<file path="src/rtl/apb_master_arb.sv">
// Two-requester APB master: arbitrates req0/req1, runs SETUP/ACCESS/CAPTURE, returns done and read data.
// Optional feature: define APB_RR_EN for round-robin arbitration (default build is fixed priority, req0 first).
`ifndef addrWidth
`define addrWidth 32
`endif
`ifndef dataWidth
`define dataWidth 32
`endif

module apb_master_arb #(
  parameter int unsigned ACC_CYCLES = 1
) (
  input  logic                  clk,
  input  logic                  reset,
  input  logic                  req0_valid,
  input  logic [`addrWidth-1:0] req0_addr,
  input  logic [`dataWidth-1:0] req0_wdata,
  input  logic                  req0_write,
  output logic                  req0_ack,
  output logic                  req0_done,
  input  logic                  req1_valid,
  input  logic [`addrWidth-1:0] req1_addr,
  input  logic [`dataWidth-1:0] req1_wdata,
  input  logic                  req1_write,
  output logic                  req1_ack,
  output logic                  req1_done,
  output logic [`dataWidth-1:0] rdata,
  output logic [`addrWidth-1:0] paddr,
  output logic [`dataWidth-1:0] pwdata,
  output logic                  pwrite,
  output logic                  psel,
  output logic                  penable,
  input  logic [`dataWidth-1:0] prdata
);

  localparam int unsigned CNT_W = 4;
  localparam logic [CNT_W-1:0] CNT_LAST = CNT_W'(ACC_CYCLES - 1);

  typedef enum logic [1:0] {
    IDLE    = 2'd0,
    SETUP   = 2'd1,
    ACCESS  = 2'd2,
    CAPTURE = 2'd3
  } state_t;

  state_t           state_q;
  state_t           state_d;
  logic [CNT_W-1:0] cnt_q;
  logic             gnt_q;
  logic             gnt_d;
  logic             grant_c;

`ifdef APB_RR_EN
  logic             last_q;
`endif

  // State register
  always_ff @(posedge clk) begin
    if (reset) begin
      state_q <= IDLE;
    end else begin
      state_q <= state_d;
    end
  end

  // Next state, arbitration and the same-cycle ack pulse
  always_comb begin
    state_d  = state_q;
    grant_c  = 1'b0;
    gnt_d    = 1'b0;
    req0_ack = 1'b0;
    req1_ack = 1'b0;
    case (state_q)
      IDLE: begin
        if (!reset && (req0_valid || req1_valid)) begin
          grant_c = 1'b1;
`ifdef APB_RR_EN
          if (req0_valid && req1_valid) begin
            gnt_d = ~last_q;
          end else begin
            gnt_d = req1_valid;
          end
`else
          gnt_d = ~req0_valid;
`endif
          req0_ack = ~gnt_d;
          req1_ack = gnt_d;
          state_d  = SETUP;
        end
      end
      SETUP:   state_d = ACCESS;
      ACCESS:  if (cnt_q == CNT_LAST) state_d = CAPTURE;
      CAPTURE: state_d = IDLE;
      default: state_d = IDLE;
    endcase
  end

  // APB bus registers, access counter, completion and read data
  always_ff @(posedge clk) begin
    if (reset) begin
      psel      <= 1'b0;
      penable   <= 1'b0;
      pwrite    <= 1'b0;
      paddr     <= '0;
      pwdata    <= '0;
      rdata     <= '0;
      cnt_q     <= '0;
      gnt_q     <= 1'b0;
      req0_done <= 1'b0;
      req1_done <= 1'b0;
    end else begin
      psel      <= (state_d == SETUP) || (state_d == ACCESS);
      penable   <= (state_d == ACCESS);
      req0_done <= 1'b0;
      req1_done <= 1'b0;
      if (grant_c) begin
        paddr  <= gnt_d ? req1_addr  : req0_addr;
        pwdata <= gnt_d ? req1_wdata : req0_wdata;
        pwrite <= gnt_d ? req1_write : req0_write;
        gnt_q  <= gnt_d;
      end
      if (state_q == SETUP) begin
        cnt_q <= '0;
      end else if (state_q == ACCESS) begin
        cnt_q <= cnt_q + CNT_W'(1);
      end
      if (state_q == CAPTURE) begin
        if (!pwrite) rdata <= prdata;
        req0_done <= ~gnt_q;
        req1_done <= gnt_q;
      end
    end
  end

`ifdef APB_RR_EN
  // Last-granted requester, consulted only on simultaneous requests
  always_ff @(posedge clk) begin
    if (reset) begin
      last_q <= 1'b1;
    end else if (grant_c) begin
      last_q <= gnt_d;
    end
  end
`endif

endmodule

</file>
<file path="config.mk">
export PLATFORM = ihp-sg13g2
export DESIGN_NAME = apb_master_arb
export DESIGN_NICKNAME = d
export VERILOG_FILES = /design/src/rtl/apb_master_arb.sv
export SDC_FILE = /design/constraint.sdc
export NUM_CORES = 1
export LEC_CHECK = 0
export BUFFER_PORTS_ARGS = -buffer_cell sg13g2_buf_2
export CAP_MARGIN = 20
export CORE_MARGIN = 22
export CORE_UTILIZATION = 53
export DETAILED_ROUTE_END_ITERATION = 10
export GPL_ROUTABILITY_DRIVEN = 1
export GPL_TIMING_DRIVEN = 1
export PLACE_DENSITY = 0.88
export REMOVE_ABC_BUFFERS = 1
export SLEW_MARGIN = 5
export SYNTH_ARGS = -nofsm -noshare
export SYNTH_HDL_FRONTEND = slang
export SYNTH_SLANG_ARGS = --single-unit
export TNS_END_PERCENT = 100
</file>
<file path="constraint.sdc">
create_clock -name clk -period 1.5 [get_ports clk]
set_input_delay 0.3 -clock clk [delete_from_list [all_inputs] [get_ports clk]]
set_output_delay 0.3 -clock clk [all_outputs]
set_load 0.1 [all_outputs]
</file>
# After elaboration in Yosys (flattened, before gate mapping)
# Index checks and enable logic that the tools add are counted.
op_classes:
  n_mux: 12
  n_reduce_logical: 9
  mul: 0
  shift: 0
  eq_ne: 5
  magnitude_cmp: 0
  n_addsub: 1
  bitwise: 4
  div: 0
op_table:
  columns: ["op", "n"]
  rows:
  - ["$mux W32", 2]
  - ["$pmux W2 S4", 1]
  - ["$mux W1", 7]
  - ["$eq A2 B2 Y1 const B", 3]
  - ["$add A4 B1 Y4 const B", 1]
  - ["$eq A2 B1 Y1 const B", 2]
  - ["$logic_not A4 Y1", 1]
  - ["$mux W2", 2]
  - ["$not A1 Y1", 4]
  - ["$reduce_or A2 Y1", 2]
  - ["$logic_not A2 Y1", 1]
  - ["$logic_or A1 B1 Y1", 2]
  - ["$reduce_and A2 Y1", 1]
  - ["$logic_and A1 B1 Y1", 1]
  - ["$logic_not A1 Y1", 1]
word_totals:
  mem_count: 0
  rom_bits: 0
  output_inout_bits: 103
  input_bits: 166
  reg_bits: 108
  latchBits: 0
  mem_bits_rw: 0
  elab_cells: 42

# Longest topological paths before layout
# Gate-level depths: netlist of the first run.
depth:
  word_depth: 6
  mapped_depth: 7
  depth_no_buf: 3

# Least setup slack after synthesis of the first run
# Ideal clock, no wire load.
synth_path:
  path_kind: "input -> output"
  from: "in reset"
  to: "out req1_ack"
  slack_ns: -0.209
  arrival_time_ns: 1.409
  cell_stages: 7
  t_required_ns: 1.200
  path_cell_list: "buf_4 > nor3_2 > nand2_2 > buf_4 > buf_16 > buf_16 > nor2_1"
synth_via:
  elab_chain_len: 4
synth_rtl:
  columns: ["item", "line_no", "text"]
  rows:
  - ["start: declaration", "14", "input logic reset,"]
  - ["$logic_not A1 Y1", "75", "if (!reset && (req0_valid || req1_valid)) begin"]
  - ["$logic_and A1 B1 Y1", "75", null]
  - ["$mux W1", "75", null]
  - ["$mux W1", "73", "case (state_q)"]
  - ["end: declaration", "25", "output logic req1_ack,"]
# Every way passes these cells.

# Worst setup path after layout of the first run
layout_path:
  from: "reg state_q[1]"
  to: "out req0_ack"
layout_via:
  elab_chain_len: 2
layout_rtl:
  columns: ["item", "line_no", "text"]
  rows:
  - ["start: declaration", "46", "state_t state_q;"]
  - ["start signal: assignment", "62", "state_q <= state_d;"]
  - ["$logic_not A2 Y1", "73", null]
  - ["$mux W1", "73", null]
  - ["end: declaration", "19", "output logic req0_ack,"]
# Every way passes these cells.

==> metrics.md, run 1 <==
| Metric | Value |
|---|---|
| Largest cells by area after synthesis | dfrbpq_1 (53%), mux2_1 (30%), nor2b_1 (6.2%) |
| Clock Path Buffers | 2 |
| Net Sw Power | 2160 uW |
| Gate power share | 26.9% |
| DRC errors left | 0 |
| RSZ-0062 raised after global routing | false |
| CP peak stage delay | 0.23 ns |
| Worst EP arrival | 1.09 ns |
| CP Launch Type | register |
| Nets | 1023 |
| Critical path class | register to output port |
| Die ar. | 0.0329 mm2 |
| Outcome | finished, violations left |
| Row count | 36 |
| Setup-failing EPs final | 0 |
| Root buf cell | buf_4 |
| Initial antenna violation count | 0 |
| Clk pwr share | 18.2% |
| Number of global-route vias before repair | 4743 |
| Seq pwr share | 54.9% |
| Metal3 usage | 16.0% |
| Port Buffers | 268 |
| Largest net degree at the start of global routing | 17 |
| Post-DP Area | 0.0132 mm2 |
| Core Box Area | 0.0187 mm2 |
| Ys Warns | 1 |
| VDD IR max | 0.00668 V |
| Die width | 181 um |
| Worst Setup End Kind | output port |
| RD Place Congestion | 0.647 |
| Via count | 4243 |
| Max-fanout violation count | 1 |
| Distinct cells, synth | 29 |
| Die Span Y | 181 um |
| Yosys top cell area share | 52.8% |
| Worst Skew | 0.00291 ns |
| Cts-stage hold buffer count | 0 |
| Final wirelength | 24100 um |
| Critical Path RT | 1.20 ns |
| Gate Count Post-Synth | 448 |
| Failing checks | max-fanout violations |
| Grt Metal2 use | 23.6% |
| Mapped Area | 0.0100 mm2 |
| Leakage power | 0.416 uW |
| Inserted Clock Buffers | 17 |
| Final Cell Area | 0.0137 mm2 |
| CP max stage cell | dfrbpq_2 |
| Tapcell Cnt | 0 |
| Post-DRT Antenna Nets | 0 |
| Global-route wire length before repair | 35000 um |
| Via/cell ratio | 4.94 |
| Post-synthesis sequential area ratio | 52.8% |
| Worst Tran Pin Value | 0.236 ns |
| Area leader, netlist | dfrbpq_1 |
| CP bufs+invs | 2 |
| Global route overflow | 0 |
| Global Route Usage Sum | 9.68% |
| Worst-path cell chain | nor3_2 -> buf_1 -> and2_1 -> buf_16 |
| # diodes | 0 |
| Clock sink count | 108 |
| H-tree depth | 4 |
| Tmin final | 1.39 ns |
| # IOs | 269 |
| CP Max Fanout | 8 |
| Cell Int Power | 5830 uW |
| GR peak layer | Metal2 |
| DP Wirelength | 21000 um |
| Worst-path clk slew | 0.04 ns |
| Syn-to-layout area delta | 36.4% |
| WL per Instance | 28.0 um |
| Initial core utilization | 53.6% |
| Sw frac | 27.0% |
| Syn Area/Cell | 22.4 um2 |
| Crit share post-route | 92.9% |
| Initial DRC count | 168 |
| Final Max Slew Viols | 0 |
| Share of post-route cells with drive strength above 1 | 34.5% |
| Delay-heaviest family, CP | simple AND/OR/NAND/NOR gates |
| Peak Freq | 718 MHz |
| Setup TNS | 0 ns |
| Rel. slew slack | 90.6% |
| CTS tree | done |
| Worst skew pair latency | 0.34 ns |
| Hold/Removal Path Class | input pin to register |
| Metal4 Resource Use GR | 0% |
| Fin. Hold Viols | 0 |
| PwrDens | 585 mW/mm2 |
| Max Cap Viol | 0 |
| First-pass DRT Iterations | 4 |
| Yosys reg bits | 108 |
worst register-to-register path: cells and delay by family (launching register included):
kind | cells | stage delay (ns)
simple gates | 2 | 0.12
mux | 1 | 0.21
buf+inv | 3 | 0.54
flops | 1 | 0.24
power groups by stage:
| stage | Clock [uW] | Combinational (uW) | Sequential [uW] |
|---|---|---|---|
| final | 1450 | 2150 | 4390 |
| after global routing | 1600 | 2240 | 4410 |
| after CTS | 1500 | 2150 | 4390 |
| after detailed placement | 0 | 2150 | 4430 |
| after global placement | 0 | 2120 | 4420 |
| after floorplan | 0 | 616 | 5380 |
cells by family after synthesis:
kind of cell    share of synthesized area (%)
other cells                            0.0724
simple gates                             11.5
compound gates                          0.923
mux                                      29.7
buf+inv                                  4.85
flops                                    52.8
xor+xnor                                0.145
per-layer routing:
metal	part of all wire, %	wire (um)
Metal3	46	11100
Metal5	0.11	27
Metal4	1.3	312
Metal2	52	12600
synthesized netlist by cell type:
cell type / number
mux2_1: 164
dfrbpq_1: 108
nor2b_1: 68
and2_1: 37
buf_1: 16
buf_2: 8
buf_4: 8
inv_1: 4
a21oi_1: 3
buf_16: 3
nand2b_1: 3
nor2_1: 3
o21ai_1: 3
nand2_1: 2
nand3b_1: 2
nand4_1: 2
nor3_1: 2
a21o_1: 1
a221oi_1: 1
a22oi_1: 1
and4_1: 1
buf_8: 1
nand2_2: 1
nand3_1: 1
nor3_2: 1
nor4_1: 1
or2_1: 1
tiehi: 1
xor2_1: 1
state kept, by name, indices dropped and copies added, names as in the netlist:
name and cells:
gnt_q 1, state_q 2, pwdata 32, penable 1, rdata 32, cnt_q 4
req1_done 1, paddr 32, pwrite 1, psel 1, req0_done 1
placed cells by master (no fill, tap or decap), types with 2 or more instances in the layout:
cell / instances
buf_2: 271
mux2_1: 164
tiehi: 108
dfrbpq_1: 107
nor2b_1: 68
buf_1: 44
and2_1: 37
buf_8: 18
inv_1: 8
o21ai_1: 3
a21oi_1: 3
nand2b_1: 3
nand2_1: 2
nand3b_1: 2
nand4_1: 2
nor2_1: 2
nor3_1: 2
buf_16: 2
timing repair:
action | in CTS | in global routing
gates cloned | 0 | 0
pin swaps | 1 | 0
setup endpoints to repair | 1 | 1
setup buffers | 1 | 0
resized for setup | 1 | 1
path summary, 6_finish.rpt:
path	from	end	slack, ns	depth (start not counted)
worst max-delay path	state_q[1]$_SDFF_PP0_	req0_ack	0.11	4
worst min-delay path	prdata[7]	rdata[7]$_SDFFE_PP0P_	0.23	3
worst max register to register	state_q[1]$_SDFF_PP0_	pwdata[15]$_SDFFE_PP0P_	0.28	6
worst min register to register	gnt_q$_SDFFE_PP0P_	req0_done$_SDFF_PP0_	0.26	1
layout make-up:
class / count / area, um2
clock buffer: 17 / 392
clock inverter: 4 / 21.8
fill: 817 / 5020
inverter: 4 / 21.8
multi-input combinational: 299 / 4240
sequential: 108 / 5290
tie: 108 / 784
timing repair buffer: 319 / 2920
through the flow:
stage / setup WS [ns] / hold WS [ns] / cells / total power (uW) / utilization, %
final: 0.107 / 0.227 / 859 / 7990 / 73.2
after global placement: 0.180 / 0.246 / 837 / 6540 / 70.9
after CTS: 0.0376 / 0.204 / 859 / 8040 / 73.1
after global routing: 0.0269 / 0.194 / 859 / 8240 / 73.2
after floorplan: -1.03 / 0.234 / 519 / 5990 / -
after detailed placement: 0.153 / 0.259 / 837 / 6580 / 70.9
Note: power is estimated with default switching activity, not from simulation.
==> run 2, diff against run 1 <==
--- a/config.mk
+++ b/config.mk
@@ -5,7 +5,7 @@
 export SDC_FILE = /design/constraint.sdc
 export NUM_CORES = 1
 export LEC_CHECK = 0
-export BUFFER_PORTS_ARGS = -buffer_cell sg13g2_buf_2
+export BUFFER_PORTS_ARGS = -buffer_cell sg13g2_buf_1
 export CAP_MARGIN = 20
 export CORE_MARGIN = 22
 export CORE_UTILIZATION = 53
==> run 2 against run 1 <==
Net effect: sequential share of layout area increased by 1.4 points; largest power group unchanged; the run still ends with max-fanout violations unresolved; highest routed layer is now Metal4; critical path depth is the same; count of clock-buffer cells in the layout unchanged; total power decreased by 1.0%; largest cell class unchanged.
==> metrics.md, run 2 (same netlist as run 1, synthesis figures left out) <==
| Metric | Value |
|---|---|
| Outcome | finished, violations left |
| Failing checks | max-fanout violations |
| Fin. Hold Viols | 0 |
| Share of post-route cells with drive strength above 1 | 3.95% |
| Max Cap Viol | 0 |
| R2r setup slk | 0.27 ns |
| Sw frac | 27.5% |
| Die ar. | 0.0329 mm2 |
| WL per Instance | 28.1 um |
| # diodes | 0 |
| Crit share post-route | 90.5% |
| Cts-stage hold buffer count | 0 |
| Clock Path Buffers | 2 |
| Setup-failing EPs final | 0 |
| Global Route Usage Sum | 9.81% |
| Fill count | 850 |
| Number of global-route vias before repair | 4890 |
| CTS tree | done |
| Global-route wire length before repair | 36000 um |
| Setup TNS | 0 ns |
| Fin util | 70.7% |
| Worst Tran Pin Value | 0.461 ns |
| Core Box Area | 0.0187 mm2 |
| CP Launch Type | register |
| Nets | 1024 |
| Syn-to-layout area delta | 31.8% |
| Initial DRC count | 169 |
| H-tree depth | 4 |
| Via/cell ratio | 5.04 |
| Die Span Y | 181 um |
| Largest net degree at the start of global routing | 17 |
| Metal4 wire len | 434 um |
| VDD IR max | 0.0212 V |
| Critical Path RT | 1.20 ns |
| Inserted Clock Buffers | 17 |
| Commonest non-fill, non-tap cells in the layout | buf_1 (306), mux2_1 (164), tiehi (108) |
| Row count | 36 |
| Metal2 wire length | 12700 um |
| Dpl ws | 0.132 ns |
| Gate power share | 26.0% |
| Root buf cell | buf_4 |
| Die width | 181 um |
| DP Wirelength | 21300 um |
| Initial antenna violation count | 0 |
| # IOs | 269 |
| RSZ-0062 raised after global routing | false |
| Peak Freq | 737 MHz |
| Seq pwr share | 55.5% |
| PwrDens | 599 mW/mm2 |
| Tapcell Cnt | 0 |
| Port Buffers | 268 |
| RD Place Congestion | 0.645 |
| Via count | 4338 |
| DRC errors left | 0 |
| CP Max Fanout | 7 |
| Worst EP arrival | 1.06 ns |
| Clk pwr share | 18.5% |
| Final Max Slew Viols | 0 |
| Post-DRT Antenna Nets | 0 |
| Worst Slack Setup Final | 0.143 ns |
| Rel. slew slack | 81.6% |
| Final wirelength | 24200 um |
| Cell Int Power | 5740 uW |
| Clock sink count | 108 |
| First-pass DRT Iterations | 4 |
| Hold/Removal Path Class | input pin to register |
| Final cell count without fillers | 860 |
| Worst Setup End Kind | output port |
| Max-fanout violation count | 1 |
| Worst-path clk slew | 0.04 ns |
| Net Sw Power | 2180 uW |
| Metal3 wire len | 11000 um |
| Global route overflow | 0 |
| Initial core utilization | 53.6% |
| Worst Skew | 0.00330 ns |
| Critical path class | register to output port |
| PnR Total Power | 7910 uW |
| Leakage power | 0.425 uW |
| Dpl cells | 838 |
| Tmin final | 1.36 ns |
| Biggest registers after layout | paddr: 32 flops, pwdata: 32 flops, rdata: 32 flops |
| Worst skew pair latency | 0.33 ns |
| Commonest non-fill, non-tap cell in the layout | buf_1 |
[run 2: cell types whose count changed in the layout (fill, tap and decap cells not counted), sizes merged]
cell and change:
buf +1
[run 2: stage by stage]
step / instance area, um2 / hold WS (ns)
final: 13200 / 0.224
after CTS: 13200 / 0.204
after global routing: 13200 / 0.197
after detailed placement: 12800 / 0.260
after global placement: 12800 / 0.246
after floorplan: 10300 / 0.234
[run 2: critical path, cell delays in order, from the launching register on]
cell and delay, ns:
dfrbpq_2 0.23, nor3_2 0.14, nand2_2 0.09, nor2_1 0.12, buf_8 0.14
[run 2: worst paths after layout]
path | start | endpoint | cells past startpoint
setup reg to reg | state_q[1]$_SDFF_PP0_ | paddr[17]$_SDFFE_PP0P_ | 6
hold / removal | prdata[22] | rdata[22]$_SDFFE_PP0P_ | 3
setup / recovery | state_q[1]$_SDFF_PP0_ | req1_ack | 4
hold reg to reg | gnt_q$_SDFFE_PP0P_ | req0_done$_SDFF_PP0_ | 1
[run 2: power groups by stage]
stage	sequential (uW)	clock [uW]	combinational, uW
after floorplan	5380	0	616
after global placement	4420	0	2020
after detailed placement	4430	0	2060
after CTS	4390	1500	2060
after global routing	4410	1590	2150
final	4390	1460	2060
[run 2: timing repair]
item,CTS,global route
pin swaps,1,0
resized for setup,0,2
setup endpoints to repair,1,2
setup buffers,1,0
[run 2: area by class of cell]
type                       instances  area, um2  share of cell area, %
clock buffer                      17        392                   2.97
clock inverter                     4       21.8                  0.165
inverter                           4       21.8                  0.165
sequential                       108       5290                   40.1
timing repair buffer             320       2450                   18.6
tie                              108        784                   5.94
multi-input combinational        299       4230                   32.1
[run 2: routing by layer]
| metal | part of all wire, % | global-route usage [%] |
|---|---|---|
| Metal5 | 0 | 0 |
| Metal4 | 1.8 | 0 |
| Metal3 | 46 | 16.1 |
| Metal2 | 53 | 24.1 |
==> run 3, diff against run 2 <==
--- a/config.mk
+++ b/config.mk
@@ -7,8 +7,10 @@
 export LEC_CHECK = 0
 export BUFFER_PORTS_ARGS = -buffer_cell sg13g2_buf_1
 export CAP_MARGIN = 20
+export CELL_PAD_IN_SITES_DETAIL_PLACEMENT = 0
+export CELL_PAD_IN_SITES_GLOBAL_PLACEMENT = 1
 export CORE_MARGIN = 22
-export CORE_UTILIZATION = 53
+export CORE_UTILIZATION = 42
 export DETAILED_ROUTE_END_ITERATION = 10
 export GPL_ROUTABILITY_DRIVEN = 1
 export GPL_TIMING_DRIVEN = 1
==> run 3 against run 2 <==
Net effect: the flow still finishes with violations (max-fanout violations); wire length decreased by 1.3%; sequential share of layout area decreased by 0.99 points; combinational power barely moved; largest power group unchanged.
==> metrics.md, run 3 (same netlist as run 1, synthesis figures left out) <==
| Metric | Value |
|---|---|
| Peak Freq | 758 MHz |
| Setup-failing EPs final | 0 |
| CTS tree | done |
| Initial antenna violation count | 0 |
| Cts-stage hold buffer count | 0 |
| RR Startpoint | state_q[1]$_SDFF_PP0_ |
| Fin. Hold Viols | 0 |
| WL per Instance | 27.7 um |
| Fin util | 58.1% |
| Max-fanout violation count | 1 |
| Initial core utilization | 43.0% |
| Post-DRT Antenna Nets | 0 |
| Final Max Slew Viols | 0 |
| PwrDens | 652 mW/mm2 |
| CP Launch Type | register |
| Final wirelength | 23900 um |
| Metal3 wire len | 11900 um |
| Max Cap Viol | 0 |
| VDD IR max | 0.0131 V |
| Number of global-route vias before repair | 4878 |
| Tapcell Cnt | 0 |
| Port Buffers | 268 |
| Fill count | 1232 |
| Biggest registers after layout | paddr: 32 flops, pwdata: 32 flops, rdata: 32 flops |
| Post-cts resize count | 0 |
| # diodes | 0 |
| GR peak layer | Metal2 |
| Post-DP Area | 0.0128 mm2 |
| Worst Skew | 0.00398 ns |
| Worst skew pair latency | 0.29 ns |
| Dpl cells | 843 |
| Global-route wire length before repair | 35800 um |
| Worst Tran Pin Value | 0.468 ns |
| Worst EP arrival | 1.02 ns |
| Rel. slew slack | 81.3% |
| First-pass DRT Iterations | 4 |
| Global route overflow | 0 |
| Worst r2r path cells | 4 |
| Metal4 wire len | 133 um |
| Die ar. | 0.0394 mm2 |
| Tmin final | 1.32 ns |
| Crit share post-route | 88.0% |
| Global Route Usage Sum | 8.14% |
| Metal3 usage | 14.5% |
| Metal4 Resource Use GR | 0% |
| CP peak stage delay | 0.19 ns |
| Critical path class | register to output port |
| Via/cell ratio | 4.86 |
| Final Cell Area | 0.0135 mm2 |
| Leakage power | 0.691 uW |
| H-tree depth | 4 |
| Final cell count without fillers | 864 |
| Critical Path RT | 1.20 ns |
| RD Place Congestion | 0.657 |
| CP Max Fanout | 4 |
| Row count | 40 |
| Core Box Area | 0.0233 mm2 |
| Via count | 4200 |
| Die Span Y | 198 um |
| Root buf cell | buf_8 |
| Die width | 198 um |
| Initial DRC count | 122 |
| Worst-path clk slew | 0.03 ns |
| Hold/Removal Path Class | register to register |
| Outcome | finished, violations left |
| Metal2 wire length | 11900 um |
| Worst-path cell chain | nor3_2 -> nand2_2 -> nor2_1 -> buf_8 |
| Clock Path Buffers | 2 |
| DRC errors left | 0 |
| Setup TNS | 0 ns |
| DP Wirelength | 20800 um |
| Commonest non-fill, non-tap cells in the layout | buf_1 (311), mux2_1 (164), dfrbpq_1 (108), tiehi (108), nor2b_1 (68) |
| Nets | 1028 |
| CP max stage cell | dfrbpq_1 |
| Post-CTS setup buffers | 0 |
| Largest net degree at the start of global routing | 17 |
| Failing checks | max-fanout violations |
| Worst setup path start | state_q[1]$_SDFF_PP0_ |
| Inserted Clock Buffers | 17 |
| Critical path endpoint | req1_ack |
| Clock sink count | 108 |
| Worst Setup End Kind | output port |
| Syn-to-layout area delta | 35.1% |
| Reg2reg end | rdata[28]$_SDFFE_PP0P_ |
| Share of post-route cells with drive strength above 1 | 3.70% |
| RSZ-0062 raised after global routing | false |
| Grt Metal2 use | 18.4% |
| Commonest non-fill, non-tap cell in the layout | buf_1 |
| R2r setup slk | 0.36 ns |
| # IOs | 269 |
run 3: cell types whose count changed in the layout (fill, tap and decap cells not counted):
cell and change:
buf_2 +2, dfrbpq_2 -1, buf_8 -19, buf_16 +16, dfrbpq_1 +1, buf_1 +5
run 3: report_power, final:
part	switching (uW)	internal [uW]	total, uW
Clock	796	1600	2400
Combinational	1410	621	2030
Sequential	98.2	4290	4390
Total	2300	6520	8820
run 3: worst max-delay path, delay by kind of cell, from the launching register on:
| family | cells | cell delay (ns) |
|---|---|---|
| DFF | 1 | 0.19 |
| buffers and inverters | 1 | 0.15 |
| and+or+nand+nor | 3 | 0.38 |
run 3: final cells by class:
cell class	count	area (um2)	share of cell area, %
inverters	4	21.8	0.161
flip-flops and latches	108	5290	39.1
clock buffers	17	749	5.54
repair buffers	324	2430	18.0
tie cells	108	784	5.79
multi-input cells	299	4230	31.3
clock inverters	4	21.8	0.161
run 3: stage by stage:
stage	power [uW]	hold slack, ns	worst slack [ns]
finish	8820	0.266	0.180
global route	9100	0.244	0.0922
CTS	8890	0.245	0.144
detailed placement	6460	0.263	0.0448
global placement	6440	0.254	0.0836
floorplan	5990	0.234	-1.03
run 3: how the worst min path moves through the flow:
stage               slack [ns]                from  cells past startpoint                endpoint
floorplan                 0.23  gnt_q$_SDFFE_PP0P_                      1    req0_done$_SDFF_PP0_
global placement          0.25  gnt_q$_SDFFE_PP0P_                      1    req0_done$_SDFF_PP0_
detailed placement        0.26  gnt_q$_SDFFE_PP0P_                      1    req0_done$_SDFF_PP0_
CTS                       0.24           prdata[2]                      3   rdata[2]$_SDFFE_PP0P_
global route              0.24          prdata[15]                      3  rdata[15]$_SDFFE_PP0P_
finish                    0.27  gnt_q$_SDFFE_PP0P_                      1    req0_done$_SDFF_PP0_
run 3: per-layer routing:
metal	share of wire, %	vias up
Metal5	0	-
Metal4	0.56	0
Metal3	50	30
Metal2	50	1836
Metal1	-	2334
